`config.mk`:
```
export PLATFORM = asap7
export DESIGN_NAME = instr_fetch_unit
export DESIGN_NICKNAME = d
export VERILOG_FILES = /design/src/rtl/fetch_pkg.sv /design/src/rtl/fetch_fifo.sv /design/src/rtl/instr_fetch_unit.sv
export SDC_FILE = /design/constraint.sdc
export NUM_CORES = 1
export LEC_CHECK = 0
export ABC_AREA = 1
export ABC_CLOCK_PERIOD_IN_PS = 310
export BUFFER_PORTS_ARGS = -buffer_cell BUFx4_ASAP7_75t_R
export CORE_UTILIZATION = 55
export CORNER = TC
export CTS_BUF_LIST = BUFx4_ASAP7_75t_R
export DETAILED_ROUTE_END_ITERATION = 12
export PLACE_DENSITY_LB_ADDON = 0.25
export SLEW_MARGIN = 20
export SYNTH_ARGS = -nofsm -noshare
export SYNTH_HDL_FRONTEND = slang
export SYNTH_SLANG_ARGS = --single-unit
```
`constraint.sdc`:
```
# times in ps, capacitances in fF
create_clock -name Clk -period 310 [get_ports Clk]
set_input_delay 77.5 -clock Clk [delete_from_list [all_inputs] [get_ports Clk]]
set_output_delay 77.5 -clock Clk [all_outputs]
set_load 2 [all_outputs]
```
`src/rtl/fetch_pkg.sv`:
```
// Shared types and constants for the instruction fetch stage.
//   fetchState_t : fetch control states (RST, RUN, FLUSH)
//   fetchEntry_t : one buffered instruction word plus its fetch address
//   alignWord()  : clears the byte-offset bits of an address
package fetch_pkg;

  localparam int unsigned XLEN       = 32;
  localparam int unsigned WORD_BYTES = 4;

  localparam logic [XLEN-1:0] PC_RESET_DEFAULT = 32'h0000_0000;

  typedef enum logic [1:0] {
    RST   = 2'd0,
    RUN   = 2'd1,
    FLUSH = 2'd2
  } fetchState_t;

  typedef struct packed {
    logic [XLEN-1:0] instr;
    logic [XLEN-1:0] pc;
  } fetchEntry_t;

  // Force an address onto a word boundary.
  function automatic logic [XLEN-1:0] alignWord(input logic [XLEN-1:0] addr);
    return addr & ~XLEN'(WORD_BYTES - 1);
  endfunction

endpackage

```
`src/rtl/fetch_fifo.sv`:
```
// Small synchronous FIFO buffering fetched words with their PCs.
// Ports:
//   Clk, Reset      : clock, synchronous active-low reset
//   flush           : drop all entries (wins over push/pop)
//   push, pushData  : write one entry
//   pop             : consume the head entry (ignored when empty)
//   head, headValid : registered head entry and its valid flag
//   count           : current occupancy
module fetch_fifo
  import fetch_pkg::*;
#(
  parameter int unsigned DEPTH = 2
) (
  input  logic                     Clk,
  input  logic                     Reset,
  input  logic                     flush,
  input  logic                     push,
  input  fetchEntry_t              pushData,
  input  logic                     pop,
  output fetchEntry_t              head,
  output logic                     headValid,
  output logic [$clog2(DEPTH):0]   count
);

  localparam int unsigned PTR_W = $clog2(DEPTH);
  localparam int unsigned CNT_W = PTR_W + 1;

  fetchEntry_t       mem [DEPTH];
  logic [PTR_W-1:0]  rdPtr;
  logic [PTR_W-1:0]  wrPtr;
  logic [PTR_W-1:0]  rdPtrNext;
  logic [CNT_W-1:0]  countNext;
  logic              doPop;
  fetchEntry_t       headNext;

  // Next-state of pointers/count and the entry that will sit at the head.
  always_comb begin
    doPop     = pop && (count != '0);
    rdPtrNext = doPop ? rdPtr + PTR_W'(1) : rdPtr;
    countNext = count + CNT_W'(push) - CNT_W'(doPop);
    // A word pushed into the slot that becomes head bypasses the array.
    headNext  = (push && (wrPtr == rdPtrNext)) ? pushData : mem[rdPtrNext];
  end

  // Storage array; no reset needed, validity is tracked by count.
  always_ff @(posedge Clk) begin
    if (Reset && !flush && push) begin
      mem[wrPtr] <= pushData;
    end
  end

  // Pointers, occupancy and registered head.
  always_ff @(posedge Clk) begin
    if (!Reset) begin
      rdPtr     <= '0;
      wrPtr     <= '0;
      count     <= '0;
      headValid <= 1'b0;
      head      <= '0;
    end else if (flush) begin
      rdPtr     <= '0;
      wrPtr     <= '0;
      count     <= '0;
      headValid <= 1'b0;
    end else begin
      if (push) begin
        wrPtr <= wrPtr + PTR_W'(1);
      end
      rdPtr     <= rdPtrNext;
      count     <= countNext;
      headValid <= (countNext != '0);
      if (countNext != '0) begin
        head <= headNext;
      end
    end
  end

  // The requester never lets occupancy plus in-flight exceed DEPTH.
  noPushWhenFull: assert property (@(posedge Clk) disable iff (!Reset)
    !(push && !flush && (count == CNT_W'(DEPTH))));

endmodule

```
`src/rtl/instr_fetch_unit.sv`:
```
// Instruction fetch stage: owns the fetch PC, issues one-word reads to
// instruction memory and buffers returned words for decode.
// Ports:
//   Clk, Reset          : clock, synchronous active-low reset
//   Redirect/_PC        : load new fetch PC and flush everything in flight
//   Imem_Req/_Addr      : memory read request (combinational)
//   Imem_RdData         : read data, one cycle after an accepted request
//   Instr/_PC/_Valid    : registered head instruction towards decode
//   Instr_Ready         : decode accepts the head this cycle
module instr_fetch_unit
  import fetch_pkg::*;
#(
  parameter logic [XLEN-1:0] PC_RESET = PC_RESET_DEFAULT,
  parameter int unsigned     DEPTH    = 2
) (
  input  logic            Clk,
  input  logic            Reset,
  input  logic            Redirect,
  input  logic [XLEN-1:0] Redirect_PC,
  output logic            Imem_Req,
  output logic [XLEN-1:0] Imem_Addr,
  input  logic [XLEN-1:0] Imem_RdData,
  output logic [XLEN-1:0] Instr,
  output logic [XLEN-1:0] Instr_PC,
  output logic            Instr_Valid,
  input  logic            Instr_Ready
);

  localparam int unsigned CNT_W = $clog2(DEPTH) + 1;

  fetchState_t      state;
  fetchState_t      stateNext;
  logic [XLEN-1:0]  fpc;
  logic             inFlight;
  logic [XLEN-1:0]  inFlightPc;
  logic [CNT_W-1:0] occ;
  logic [CNT_W:0]   pending;
  logic             pop;
  logic             push;
  logic             redirectTake;
  fetchEntry_t      headEntry;
  fetchEntry_t      pushEntry;

  assign pop     = Instr_Valid & Instr_Ready;
  // Slots that will be committed after this edge if nothing new is requested.
  assign pending = (CNT_W+1)'(occ) + (CNT_W+1)'(inFlight) - (CNT_W+1)'(pop);
  // A redirect kills the response arriving this cycle.
  assign push    = inFlight & ~redirectTake;

  assign pushEntry = '{instr: Imem_RdData, pc: inFlightPc};

  // State register.
  always_ff @(posedge Clk) begin
    if (!Reset) begin
      state <= RST;
    end else begin
      state <= stateNext;
    end
  end

  // Next state and memory request.
  always_comb begin
    stateNext    = state;
    Imem_Req     = 1'b0;
    Imem_Addr    = '0;
    redirectTake = 1'b0;
    case (state)
      RST: begin
        stateNext = RUN;
      end
      RUN: begin
        if (Redirect) begin
          redirectTake = 1'b1;
          stateNext    = FLUSH;
        end else if (pending < (CNT_W+1)'(DEPTH)) begin
          Imem_Req  = 1'b1;
          Imem_Addr = fpc;
        end
      end
      FLUSH: begin
        if (Redirect) begin
          redirectTake = 1'b1;
          stateNext    = FLUSH;
        end else begin
          stateNext = RUN;
        end
      end
      default: begin
        stateNext = RST;
      end
    endcase
  end

  // Fetch PC and the single outstanding response tracker.
  always_ff @(posedge Clk) begin
    if (!Reset) begin
      fpc        <= alignWord(PC_RESET);
      inFlight   <= 1'b0;
      inFlightPc <= '0;
    end else begin
      inFlight <= Imem_Req;
      if (redirectTake) begin
        fpc <= alignWord(Redirect_PC);
      end else if (Imem_Req) begin
        fpc        <= fpc + XLEN'(WORD_BYTES);
        inFlightPc <= fpc;
      end
    end
  end

  fetch_fifo #(
    .DEPTH (DEPTH)
  ) u_fifo (
    .Clk       (Clk),
    .Reset     (Reset),
    .flush     (redirectTake),
    .push      (push),
    .pushData  (pushEntry),
    .pop       (pop),
    .head      (headEntry),
    .headValid (Instr_Valid),
    .count     (occ)
  );

  assign Instr    = headEntry.instr;
  assign Instr_PC = headEntry.pc;

endmodule

```
`asap7_excerpts/config.mk`:
```
# Excerpt of asap7/config.mk
# A value set with ?= is a default, which the design's own settings replace.
export DONT_USE_CELLS          = *x1p*_ASAP7* *xp*_ASAP7*
export DONT_USE_CELLS          += SDF* ICG*
export IO_PLACER_H             ?= M4
export IO_PLACER_V             ?= M5
export MIN_ROUTING_LAYER       ?= M2
export MIN_CLK_ROUTING_LAYER   ?= M4
export MAX_ROUTING_LAYER       ?= M7
```
`asap7_excerpts/tech.lef`:
```
# Excerpt of asap7/lef/asap7_tech_1x_201209.lef
LAYER M2
  TYPE ROUTING ;
  DIRECTION HORIZONTAL ;
  WIDTH 0.018 ;
  PITCH 0.045 0.036 ;
END M2
LAYER M3
  TYPE ROUTING ;
  DIRECTION VERTICAL ;
  PITCH 0.036 ;
  WIDTH 0.018 ;
END M3
LAYER M4
  TYPE ROUTING ;
  DIRECTION HORIZONTAL ;
  PITCH 0.048 ;
  WIDTH 0.024 ;
END M4
LAYER M5
  TYPE ROUTING ;
  DIRECTION VERTICAL ;
  PITCH 0.048 ;
  WIDTH 0.024 ;
END M5
LAYER M6
  TYPE ROUTING ;
  DIRECTION HORIZONTAL ;
  PITCH 0.064 ;
  WIDTH 0.032 ;
END M6
LAYER M7
  TYPE ROUTING ;
  DIRECTION VERTICAL ;
  PITCH 0.064 ;
  WIDTH 0.032 ;
  TYPE ROUTING ;
  DIRECTION VERTICAL ;
END M7
# Excerpt of asap7/lef/asap7sc7p5t_28_R_1x_220121a.lef
SITE asap7sc7p5t
  CLASS CORE ;
  SIZE 0.054 BY 0.270 ;
END asap7sc7p5t
```
`asap7_excerpts/setRC.tcl`:
```
# Excerpt of asap7/setRC.tcl
# kohm/um and fF/um, for estimates until the routed wires are extracted.
set_layer_rc -layer M2 -resistance 4.62311E-02 -capacitance 1.84542E-01
set_layer_rc -layer M3 -resistance 3.63251E-02 -capacitance 1.53955E-01
set_layer_rc -layer M4 -resistance 2.03083E-02 -capacitance 1.89434E-01
set_layer_rc -layer M5 -resistance 1.93005E-02 -capacitance 1.71593E-01
set_layer_rc -layer M6 -resistance 1.18619E-02 -capacitance 1.76146E-01
set_layer_rc -layer M7 -resistance 1.25311E-02 -capacitance 1.47030E-01
set_wire_rc -signal -resistance 3.23151E-02 -capacitance 1.73323E-01
set_wire_rc -clock -resistance 5.13971E-02 -capacitance 1.44549E-01
```
`asap7_excerpts/cells.lib`:
```
/* Excerpt of the cell library that the flow read, with its values unchanged. It holds, for a
   selection of cell families, the type with the most total area after synthesis of run 1. Some
   cells of the worst setup path after layout of run 1 are included. Some of that path's arcs have
   their delay table, with only the index points near the path's slews and loads. Units and nominal
   conditions, the same in each file, are given once. Other cells, attributes and tables are
   omitted. */
/* asap7/lib/NLDM/asap7sc7p5t_AO_RVT_TT_nldm_211120.lib.gz */
library (asap7sc7p5t_AO_RVT_TT_nldm_211120) {
  delay_model : table_lookup;
  capacitive_load_unit (1,ff);
  leakage_power_unit : "1pW";
  time_unit : "1ps";
  voltage_unit : "1V";
  nom_temperature : 25;
  nom_voltage : 0.7;
  operating_conditions (PVT_0P7V_25C) {
    process : 1;
    temperature : 25;
    voltage : 0.7;
  }
  lu_table_template (delay_template_7x7_x1) {
    variable_1 : input_net_transition;
    variable_2 : total_output_net_capacitance;
  }
  cell (AO21x1_ASAP7_75t_R) {
    area : 0.08748;
    pin (Y) {
      direction : output;
      function : "(A1 * A2) + (B)";
      timing () {
        related_pin : "A1";
        timing_sense : positive_unate;
        timing_type : combinational;
        cell_fall (delay_template_7x7_x1) {
          index_1 ("10, 20");
          index_2 ("0.72, 1.44, 2.88");
          values ( \
            "21.1685, 24.2102, 29.479", \
            "24.4273, 27.4572, 32.7291" \
          );
        }
      }
    }
    pin (A1) {
      direction : input;
      capacitance : 0.556025;
    }
    pin (A2) {
      direction : input;
      capacitance : 0.57002;
    }
    pin (B) {
      direction : input;
      capacitance : 0.570737;
    }
  }
}
/* asap7/lib/NLDM/asap7sc7p5t_INVBUF_RVT_TT_nldm_220122.lib.gz */
library (asap7sc7p5t_INVBUF_RVT_TT_nldm_211120) {
  lu_table_template (delay_template_7x7_x1) {
    variable_1 : input_net_transition;
    variable_2 : total_output_net_capacitance;
  }
  cell (BUFx12f_ASAP7_75t_R) {
    area : 0.26244;
    pin (Y) {
      direction : output;
      function : "A";
      timing () {
        related_pin : "A";
        timing_sense : positive_unate;
        timing_type : combinational;
        cell_rise (delay_template_7x7_x1) {
          index_1 ("20, 40");
          index_2 ("5.76, 11.52, 23.04");
          values ( \
            "20.194, 22.7676, 27.2723", \
            "25.062, 27.7024, 32.2982" \
          );
        }
      }
    }
    pin (A) {
      direction : input;
      capacitance : 2.34288;
    }
  }
  cell (INVx1_ASAP7_75t_R) {
    area : 0.04374;
    leakage_power () {
      value : 51.1588;
    }
    pin (Y) {
      direction : output;
      function : "!A";
    }
    pin (A) {
      direction : input;
      capacitance : 0.619928;
    }
  }
  cell (INVx5_ASAP7_75t_R) {
    area : 0.10206;
    pin (Y) {
      direction : output;
      function : "!A";
      timing () {
        related_pin : "A";
        timing_sense : negative_unate;
        timing_type : combinational;
        cell_fall (delay_template_7x7_x1) {
          index_1 ("5, 10, 20");
          index_2 ("2.88, 5.76, 11.52");
          values ( \
            "5.39867, 7.35245, 11.1407", \
            "6.9175, 9.04748, 12.8291", \
            "8.99907, 11.9048, 16.3926" \
          );
        }
      }
    }
    pin (A) {
      direction : input;
      capacitance : 2.90749;
    }
  }
}
/* asap7/lib/NLDM/asap7sc7p5t_OA_RVT_TT_nldm_211120.lib.gz */
library (asap7sc7p5t_OA_RVT_TT_nldm_211120) {
  cell (OAI21x1_ASAP7_75t_R) {
    area : 0.11664;
    leakage_power () {
      value : 140.085;
    }
    pin (Y) {
      direction : output;
      function : "(!A1 * !A2) + (!B)";
    }
    pin (A1) {
      direction : input;
      capacitance : 1.1124;
    }
    pin (A2) {
      direction : input;
      capacitance : 0.952497;
    }
    pin (B) {
      direction : input;
      capacitance : 1.25069;
    }
  }
}
/* asap7/lib/NLDM/asap7sc7p5t_SEQ_RVT_TT_nldm_220123.lib */
library (asap7sc7p5t_SEQ_RVT_TT_nldm_220123) {
  lu_table_template (delay_template_7x7) {
    variable_1 : input_net_transition;
    variable_2 : total_output_net_capacitance;
  }
  cell (DFFHQNx1_ASAP7_75t_R) {
    area : 0.2916;
    leakage_power () {
      value : 229.737;
    }
    pin (QN) {
      direction : output;
      function : "IQN";
      timing () {
        related_pin : "CLK";
        timing_sense : non_unate;
        timing_type : rising_edge;
        cell_rise (delay_template_7x7) {
          index_1 ("10, 20, 40");
          index_2 ("2.88, 5.76");
          values ( \
            "61.4278, 74.7336", \
            "64.6866, 77.9935", \
            "70.0953, 83.3979" \
          );
        }
      }
    }
    pin (CLK) {
      direction : input;
      capacitance : 0.474736;
    }
    pin (D) {
      direction : input;
      capacitance : 0.558822;
    }
    ff (IQN,IQNN) {
      clocked_on : "CLK";
      next_state : "!D";
    }
  }
}
/* asap7/lib/NLDM/asap7sc7p5t_SIMPLE_RVT_TT_nldm_211120.lib.gz */
library (asap7sc7p5t_SIMPLE_RVT_TT_nldm_211120) {
  lu_table_template (delay_template_7x7_x1) {
    variable_1 : input_net_transition;
    variable_2 : total_output_net_capacitance;
  }
  cell (NAND2x1_ASAP7_75t_R) {
    area : 0.08748;
    leakage_power () {
      value : 91.2355;
    }
    pin (Y) {
      direction : output;
      function : "(!A) + (!B)";
    }
    pin (A) {
      direction : input;
      capacitance : 0.990183;
    }
    pin (B) {
      direction : input;
      capacitance : 0.990331;
    }
  }
  cell (NAND2x2_ASAP7_75t_R) {
    area : 0.1458;
    pin (Y) {
      direction : output;
      function : "(!A) + (!B)";
      timing () {
        related_pin : "A";
        timing_sense : negative_unate;
        timing_type : combinational;
        cell_rise (delay_template_7x7_x1) {
          index_1 ("5, 10, 20, 40");
          index_2 ("1.44, 2.88, 5.76, 11.52");
          values ( \
            "10.308, 13.3441, 19.0595, 30.568", \
            "12.0015, 14.9962, 20.89, 32.3737", \
            "15.6461, 18.69, 24.5359, 36.0475", \
            "21.1904, 25.2834, 32.0861, 43.7188" \
          );
        }
      }
    }
    pin (A) {
      direction : input;
      capacitance : 1.92205;
    }
    pin (B) {
      direction : input;
      capacitance : 2.03952;
    }
  }
  cell (NOR2x1_ASAP7_75t_R) {
    area : 0.08748;
    leakage_power () {
      value : 82.0628;
    }
    pin (Y) {
      direction : output;
      function : "(!A * !B)";
    }
    pin (A) {
      direction : input;
      capacitance : 1.00136;
    }
    pin (B) {
      direction : input;
      capacitance : 1.01718;
    }
  }
}
```
* Cells and area after synthesis of run 1, for the excerpt's cell types
** Instances and area
- DFFHQNx1 :: number 254, area 74.066 um2
- NAND2x1 :: number 355, area 31.055 um2
- NOR2x1 :: number 202, area 17.671 um2
- OAI21x1 :: number 141, area 16.446 um2
- INVx1 :: number 197, area 8.617 um2
- AO21x1 :: number 77, area 6.736 um2
- NAND2x2 :: number 4, area 0.583 um2
- other types (21) :: number 416, area 46.394 um2
- total :: number 1646, area 201.568 um2

* Slew, load and delay along the final worst setup path of run 1
With extracted wires. A load is pins plus wire; the timer also models wire resistance, so a delay can differ from the table's value at that load.
** Start of the path
- Path type :: register to output
- Launch clock arrival :: 93.7 ps
** Arc by arc
- DFFHQNx1 :: pins CLK -> QN, transitions rise -> rise, wire delay to the input 0.0 ps, input slew 18.5 ps, fanout 2, load 4.40 fF, cell delay 71.0 ps, output arrival 164.8 ps
- INVx4 :: pins A -> Y, transitions rise -> fall, wire delay to the input 0.4 ps, input slew 51.4 ps, fanout 2, load 2.92 fF, cell delay 13.7 ps, output arrival 178.9 ps
- NAND2x2 :: pins A -> Y, transitions fall -> rise, wire delay to the input 0.4 ps, input slew 15.9 ps, fanout 2, load 2.99 fF, cell delay 17.4 ps, output arrival 196.6 ps
- NOR2x2 :: pins B -> Y, transitions rise -> fall, wire delay to the input 0.2 ps, input slew 20.8 ps, fanout 3, load 2.76 fF, cell delay 14.7 ps, output arrival 211.6 ps
- AO21x1 :: pins A1 -> Y, transitions fall -> fall, wire delay to the input 0.2 ps, input slew 18.7 ps, fanout 1, load 1.39 fF, cell delay 26.8 ps, output arrival 238.5 ps
- AOI21x1 :: pins A2 -> Y, transitions fall -> rise, wire delay to the input 0.2 ps, input slew 15.3 ps, fanout 1, load 1.26 fF, cell delay 15.1 ps, output arrival 253.8 ps
- BUFx6f :: pins A -> Y, transitions rise -> rise, wire delay to the input 0.1 ps, input slew 19.6 ps, fanout 7, load 15.00 fF, cell delay 26.9 ps, output arrival 280.8 ps
- BUFx12f :: pins A -> Y, transitions rise -> rise, wire delay to the input 3.0 ps, input slew 30.0 ps, fanout 6, load 9.99 fF, cell delay 23.9 ps, output arrival 307.7 ps
- INVx5 :: pins A -> Y, transitions rise -> fall, wire delay to the input 1.9 ps, input slew 15.3 ps, fanout 2, load 2.92 fF, cell delay 8.0 ps, output arrival 317.6 ps
- NOR2x2 :: pins B -> Y, transitions fall -> rise, wire delay to the input 0.3 ps, input slew 8.2 ps, fanout 2, load 2.28 fF, cell delay 11.0 ps, output arrival 328.8 ps
- BUFx6f :: pins A -> Y, transitions rise -> rise, wire delay to the input 0.3 ps, input slew 22.3 ps, fanout 1, load 2.45 fF, cell delay 19.9 ps, output arrival 348.9 ps
** End of the path
- Arrival time :: 349.3 ps
- Required time :: 232.5 ps
- Slack :: -116.8 ps

==> out/results.ini, run 1 <==
[outcome]
status=finished, violations left
violations=negative setup slack

[critical_path]
rr_endpoint=u_fifo.head[19]
worst-r2r-cell-count=13
crit_path_max_fanout=7
slowest_stage=DFFHQNx1
cp.required_ps=233
arrival_ps=349
crit_type=reg -> out
rrSetupSlack_ps=-53
r2r-start=u_fifo.headValid
start_kind=flip-flop
crit_chain=INVx4 -> NAND2x2 -> NOR2x2 -> AO21x1 -> AOI21x1 -> BUFx6f -> BUFx12f -> INVx5 -> NOR2x2 -> BUFx6f
cp-end-kind=output pin
slowest_delay_ps=71

[power_and_ir_drop]
netSwitchingFraction_pct=31.2
p_sw_uw=930
finalPower_mw=2.98
power_density_mw_per_mm2=11800
clockPowerShare_pct=25.4
internal_power_mw=2.05
comb_power_share_pct=31.1
peakVddDrop_v=0.00347
leakage_nw=276
sequentialPowerShare_pct=43.5

[logic_synthesis]
ys_seq_area_share_pct=36.7
synthDistinctLibCells=28
yosysWarnings=1
syn_area_um2=202
yosysTopAreaCell=DFFHQNx1
syn_inst=1646
yosys-top-cells-area=DFFHQNx1, NAND2x1, NOR2x1, OAI21x1, OA21x2
synth.top_cell.area_share_pct=36.7
avgSynthCellArea_um2=0.122
ys_ff_latch=254

[finish]
syn_to_final_growth_pct=25.4
post-route-util_pct=70.0
drive_above_1_share_pct=36.4
fin_nets=1998
antenna_cells=0
stdcell_count=2100

[drt]
drt_pass1_iterations=3
drt_iter0_markers=193
routed_wl_um=4010
drc=0
drtAntennaViolNets=0
wl_per_cell_um=1.91
vias=13800
via_per_inst=6.57

[sta]
relSlewSlack_pct=38.1
drv_slew=0
max_freq_mhz=2340
layout_setup_ws_ps=-117
skew_ps=6.43
min_period_ps=427
post-route-period-util_pct=138
fin_hold_ws_ps=10.7
rsz0062_at_grt=yes
setup_violations=120
hold_viol_final=0
worstMarginPinSlew_ps=198

[hold_path]
hold_class=in -> reg
whs_path_depth=3
hold_end=fpc[22]
min_from=Redirect_PC[22]

[die]
num_io_pins=166
die_w_um=21.1
initial_utilization_pct=55.8
die_area_um2=447
rows=70
core-area_um2=361
die_h_um=21.1

[placed_design]
dp_hpwl_um=2640
place_inst=1957
place_congestion=0.560
port_buffers=159

[global_routing]
groute.usage.overall_pct=10.7
grt_first_pass_wirelength_um=6390
grt_max_degree=65
grt_pass1_vias=12900
overflow=0

[flow_run]
maxCapViolCount=0

[clock_tree]
insertion_delay_ps=95
path_clk_slew_ps=18
cts_max_level=2
cts_tree=done
numCtsBuffers=45
cts_root_buf=BUFx4
cts_sinks=254
cts_buffer_depth=3

[cell families after synthesis]
kind of cell | after synthesis | synth area share (%)
buffers and inverters | 301 | 9.02
XOR/XNOR | 14 | 1.11
flip-flops | 254 | 36.7
other | 1 | 0.0217
AO/OA/AOI/OAI | 372 | 20.1
AND/OR/NAND/NOR | 704 | 33.0
[state kept, by name (all words and copies together) (netlist names)]
name / cells
u_fifo.head: 62
state: 2
inFlight: 1
u_fifo.rdPtr: 1
u_fifo.headValid: 1
inFlightPc: 30
fpc: 30
u_fifo.count: 2
u_fifo.mem: 124
u_fifo.wrPtr: 1
[what timing repair did]
action,4_1_cts,5_1_grt
pin swaps,85,96
setup buffers,23,19
hold buffers,0,0
setup endpoints to repair,93,127
gates resized for setup,171,133
endpoints found under the hold margin,0,0
gates cloned,20,7
[synthesized netlist by cell type]
library cell and number:
NOR2x2 61, NAND3x1 13, AND3x1 19, NAND2x1 355, INVx2 5, AOI22x1 21, AND2x2 42, NOR2x1 202
NAND2x2 4, OAI21x1 141, BUFx2 60, AO21x1 77, TIELOx1 1, BUFx5 1, OA21x2 98, AND4x1 2
AO31x2 1, DFFHQNx1 254, XNOR2x2 2, AOI21x1 33, INVx4 1, BUFx3 12, XOR2x2 12, AO22x1 1
OR3x1 3, INVx1 197, BUFx6f 25, NOR3x1 3
[power groups by stage]
stage | Combinational [mW] | Clock (mW) | Sequential, mW
finish | 0.927 | 0.758 | 1.30
floorplan | 0.678 | 0 | 1.33
global placement | 0.794 | 0 | 1.33
detailed placement | 0.802 | 0 | 1.33
CTS | 0.878 | 0.766 | 1.30
global route | 0.975 | 0.802 | 1.31
[metrics by stage]
stage	worst slack, ps	area, um^2	setup TNS (ps)
5_1_grt	-135	253	-8060
6_report	-117	253	-6544
3_5_place_dp	-63.6	225	-6142
3_3_place_gp	-63.1	225	-5939
4_1_cts	-121	245	-5859
2_1_floorplan	-11.1	202	-682
[final cells by class]
type,instances,area [um^2]
multi-input cells,1090,116
fillers,1838,108
flip-flops and latches,254,74.1
repair buffers,332,42.3
inverters,203,9.05
clock buffers,71,7.25
well taps,140,4.08
clock inverters,6,0.350
tie cells,4,0.175
[critical path: cells and delay by family, from the launching register on]
kind | cells | cell delay, ps
buffers and inverters | 5 | 92
DFF | 1 | 71
and+or+nand+nor | 3 | 43
AOI/OAI and AO/OA | 2 | 42
[per-layer routing]
metal | wire, um | part of all wire [%] | track usage [%] | vias to the layer above
M1 | - | - | - | 5663
M5 | 111 | 2.8 | 2.50 | 2
M6 | 0 | 0 | 0 | 0
M3 | 1910 | 48 | 20.9 | 640
M7 | 0 | 0 | 0 | -
M4 | 361 | 9.0 | 2.64 | 131
M2 | 1620 | 41 | 26.1 | 7370
[how the worst max path moves through the flow]
stage / startpoint / end
after detailed placement: Instr_Ready / u_fifo.head[28]
after floorplan: u_fifo.headValid / u_fifo.head[10]
after global routing: u_fifo.headValid / Imem_Addr[22]
after global placement: Instr_Ready / Imem_Addr[15]
final: u_fifo.headValid / Imem_Addr[22]
after CTS: u_fifo.headValid / Imem_Addr[28]
[cells in the final DEF, fill, tap and decap left out, types with 77 or more instances in the layout]
| cell type | n |
|---|---|
| AO21x1 | 77 |
| BUFx3 | 84 |
| BUFx4 | 201 |
| DFFHQNx1 | 254 |
| INVx1 | 196 |
| NAND2x1 | 325 |
| NOR2x1 | 157 |
| NOR2x2 | 106 |
| OA21x2 | 98 |
| OAI21x1 | 141 |
Power figures use the tool's default switching activity.
==> run 2: changes to the inputs <==
- CORE_UTILIZATION: 55 -> 52
==> run 2 against run 1 <==
  * The run still ends with negative setup slack unresolved
  * Die area increased by 5.2%
  * Critical endpoint is now Imem_Addr[24]
  * Maximum frequency decreased by 1.6%
  * Sequential cell count unchanged
==> out/results.ini, run 2 (synthesis gave the netlist of run 1 again) <==
[outcome]
status=finished, violations left
violations=negative setup slack

[sta]
hold_viol_final=0
fin_setup_tns_ps=-6929
min_period_ps=434
max_freq_mhz=2310
worstMarginPinSlew_ps=134
skew_ps=6.87
post-route-period-util_pct=140
relSlewSlack_pct=58.1
setup_violations=139
drv_slew=0
rsz0062_at_grt=yes
layout_setup_ws_ps=-124

[critical_path]
arrival_ps=356
cp.required_ps=233
crit_path_max_fanout=7
rr_endpoint=u_fifo.head[4]
rrSetupSlack_ps=-44
r2r-start=u_fifo.headValid
start_kind=flip-flop
cp-end-kind=output pin
worst-r2r-cell-count=13
critPathLaunch=u_fifo.headValid
crit_type=reg -> out

[die]
num_io_pins=166
core-area_um2=382
rows=72
die_area_um2=470
die_w_um=21.7
die_h_um=21.7
initial_utilization_pct=52.8

[clock_tree]
cts_tree=done
cts_buffer_depth=3
numCtsBuffers=46
cts_sinks=254
cts_max_level=2
insertion_delay_ps=98
cts_root_buf=BUFx4
path_clk_slew_ps=18

[finish]
antenna_cells=0
largestRegisters=u_fifo.mem (124), u_fifo.head (62)
largest-register=u_fifo.mem
layout_commonest_cell=NAND2x1
layout_common_cells=NAND2x1, DFFHQNx1, BUFx4
post-route-util_pct=68.1
syn_to_final_growth_pct=29.1
fin_nets=2037
fin_area_um2=260
stdcell_count=2142
drive_above_1_share_pct=37.3
largest_reg_flops=124

[global_routing]
groute.usage.overall_pct=11.2
overflow=0
grt_max_degree=44
grt_first_pass_wirelength_um=6880
grt_pass1_vias=13300

[placed_design]
placed_cell_area_um2=225
place_inst=1958
dp_hpwl_um=2710
place_congestion=0.537
detailedPlace.worstSlack_ps=-61.7
port_buffers=159

[power_and_ir_drop]
leakage_nw=296
power_density_mw_per_mm2=11600
peakVddDrop_v=0.00362

[drt]
routed_wl_um=4410
wl_m3_um=2070
vias=14300
via_per_inst=6.66
drtAntennaViolNets=0
drc=0
drt_iter0_markers=203
dr_wl_m4_um=399
drt_pass1_iterations=4
wl_per_cell_um=2.06
wl_m2_um=1800

[hold_path]
hold_class=in -> reg
min_from=Redirect_PC[21]
hold_end=fpc[21]
whs_path_depth=3

[flow_run]
maxCapViolCount=0

run 2: worst max-delay path by stage:
stage,to,slack (ps)
detailed placement,Imem_Addr[12],-62
floorplan,u_fifo.head[10],-11
global placement,Imem_Addr[12],-61
global route,Imem_Addr[24],-143
finish,Imem_Addr[24],-124
CTS,Imem_Addr[17],-125
run 2: worst max-delay path, cell delays in order, from the launching register on:
cell and delay (ps):
DFFHQNx1 70, INVx4 13, NAND2x2 17, NOR2x2 14
AO21x1 26, AOI21x1 18, BUFx6f 24, BUFx12f 19
BUFx12f 17, AND2x4 20, BUFx6f 16
run 2: area by class of cell:
cell class | count | area, um^2
tie | 4 | 0.175
clock inverter | 4 | 0.233
timing repair buffer | 370 | 49.9
tap | 144 | 4.20
inverter | 203 | 9.03
sequential | 254 | 74.1
fill | 2006 | 122
clock buffer | 73 | 7.45
multi-input combinational | 1090 | 115
run 2: repair_timing:
item                                   4_1_cts  5_1_grt
setup buffers                               38       27
gates resized for setup                    223       83
cloned                                      38        4
setup endpoints to repair                  115      153
endpoints found under the hold margin        0        7
hold buffers                                 0        7
pin swaps                                   91       20
run 2: routing by layer:
metal  vias to the layer above  global-route usage (%)  part of all wire [%]
M1                        5740                       -                     -
M2                        7675                    27.4                    41
M3                         696                    21.7                    47
M4                         149                    2.57                   9.0
M5                           0                    3.12                   3.2
M6                           0                       0                     0
M7                           -                       0                     0
run 2: stage by stage:
stage / power (mW) / hold slack, ps
2_1_floorplan: 2.00 / 67.6
3_3_place_gp: 2.13 / 68.2
3_5_place_dp: 2.13 / 68.4
4_1_cts: 3.00 / 3.46
5_1_grt: 3.11 / -0.116
6_report: 3.02 / 9.09
run 2: report_power, final:
group | total, mW | internal (mW) | switching (mW)
registers | 1.30 | 1.21 | 0.0927
clock network | 0.773 | 0.418 | 0.355
logic | 0.944 | 0.454 | 0.490
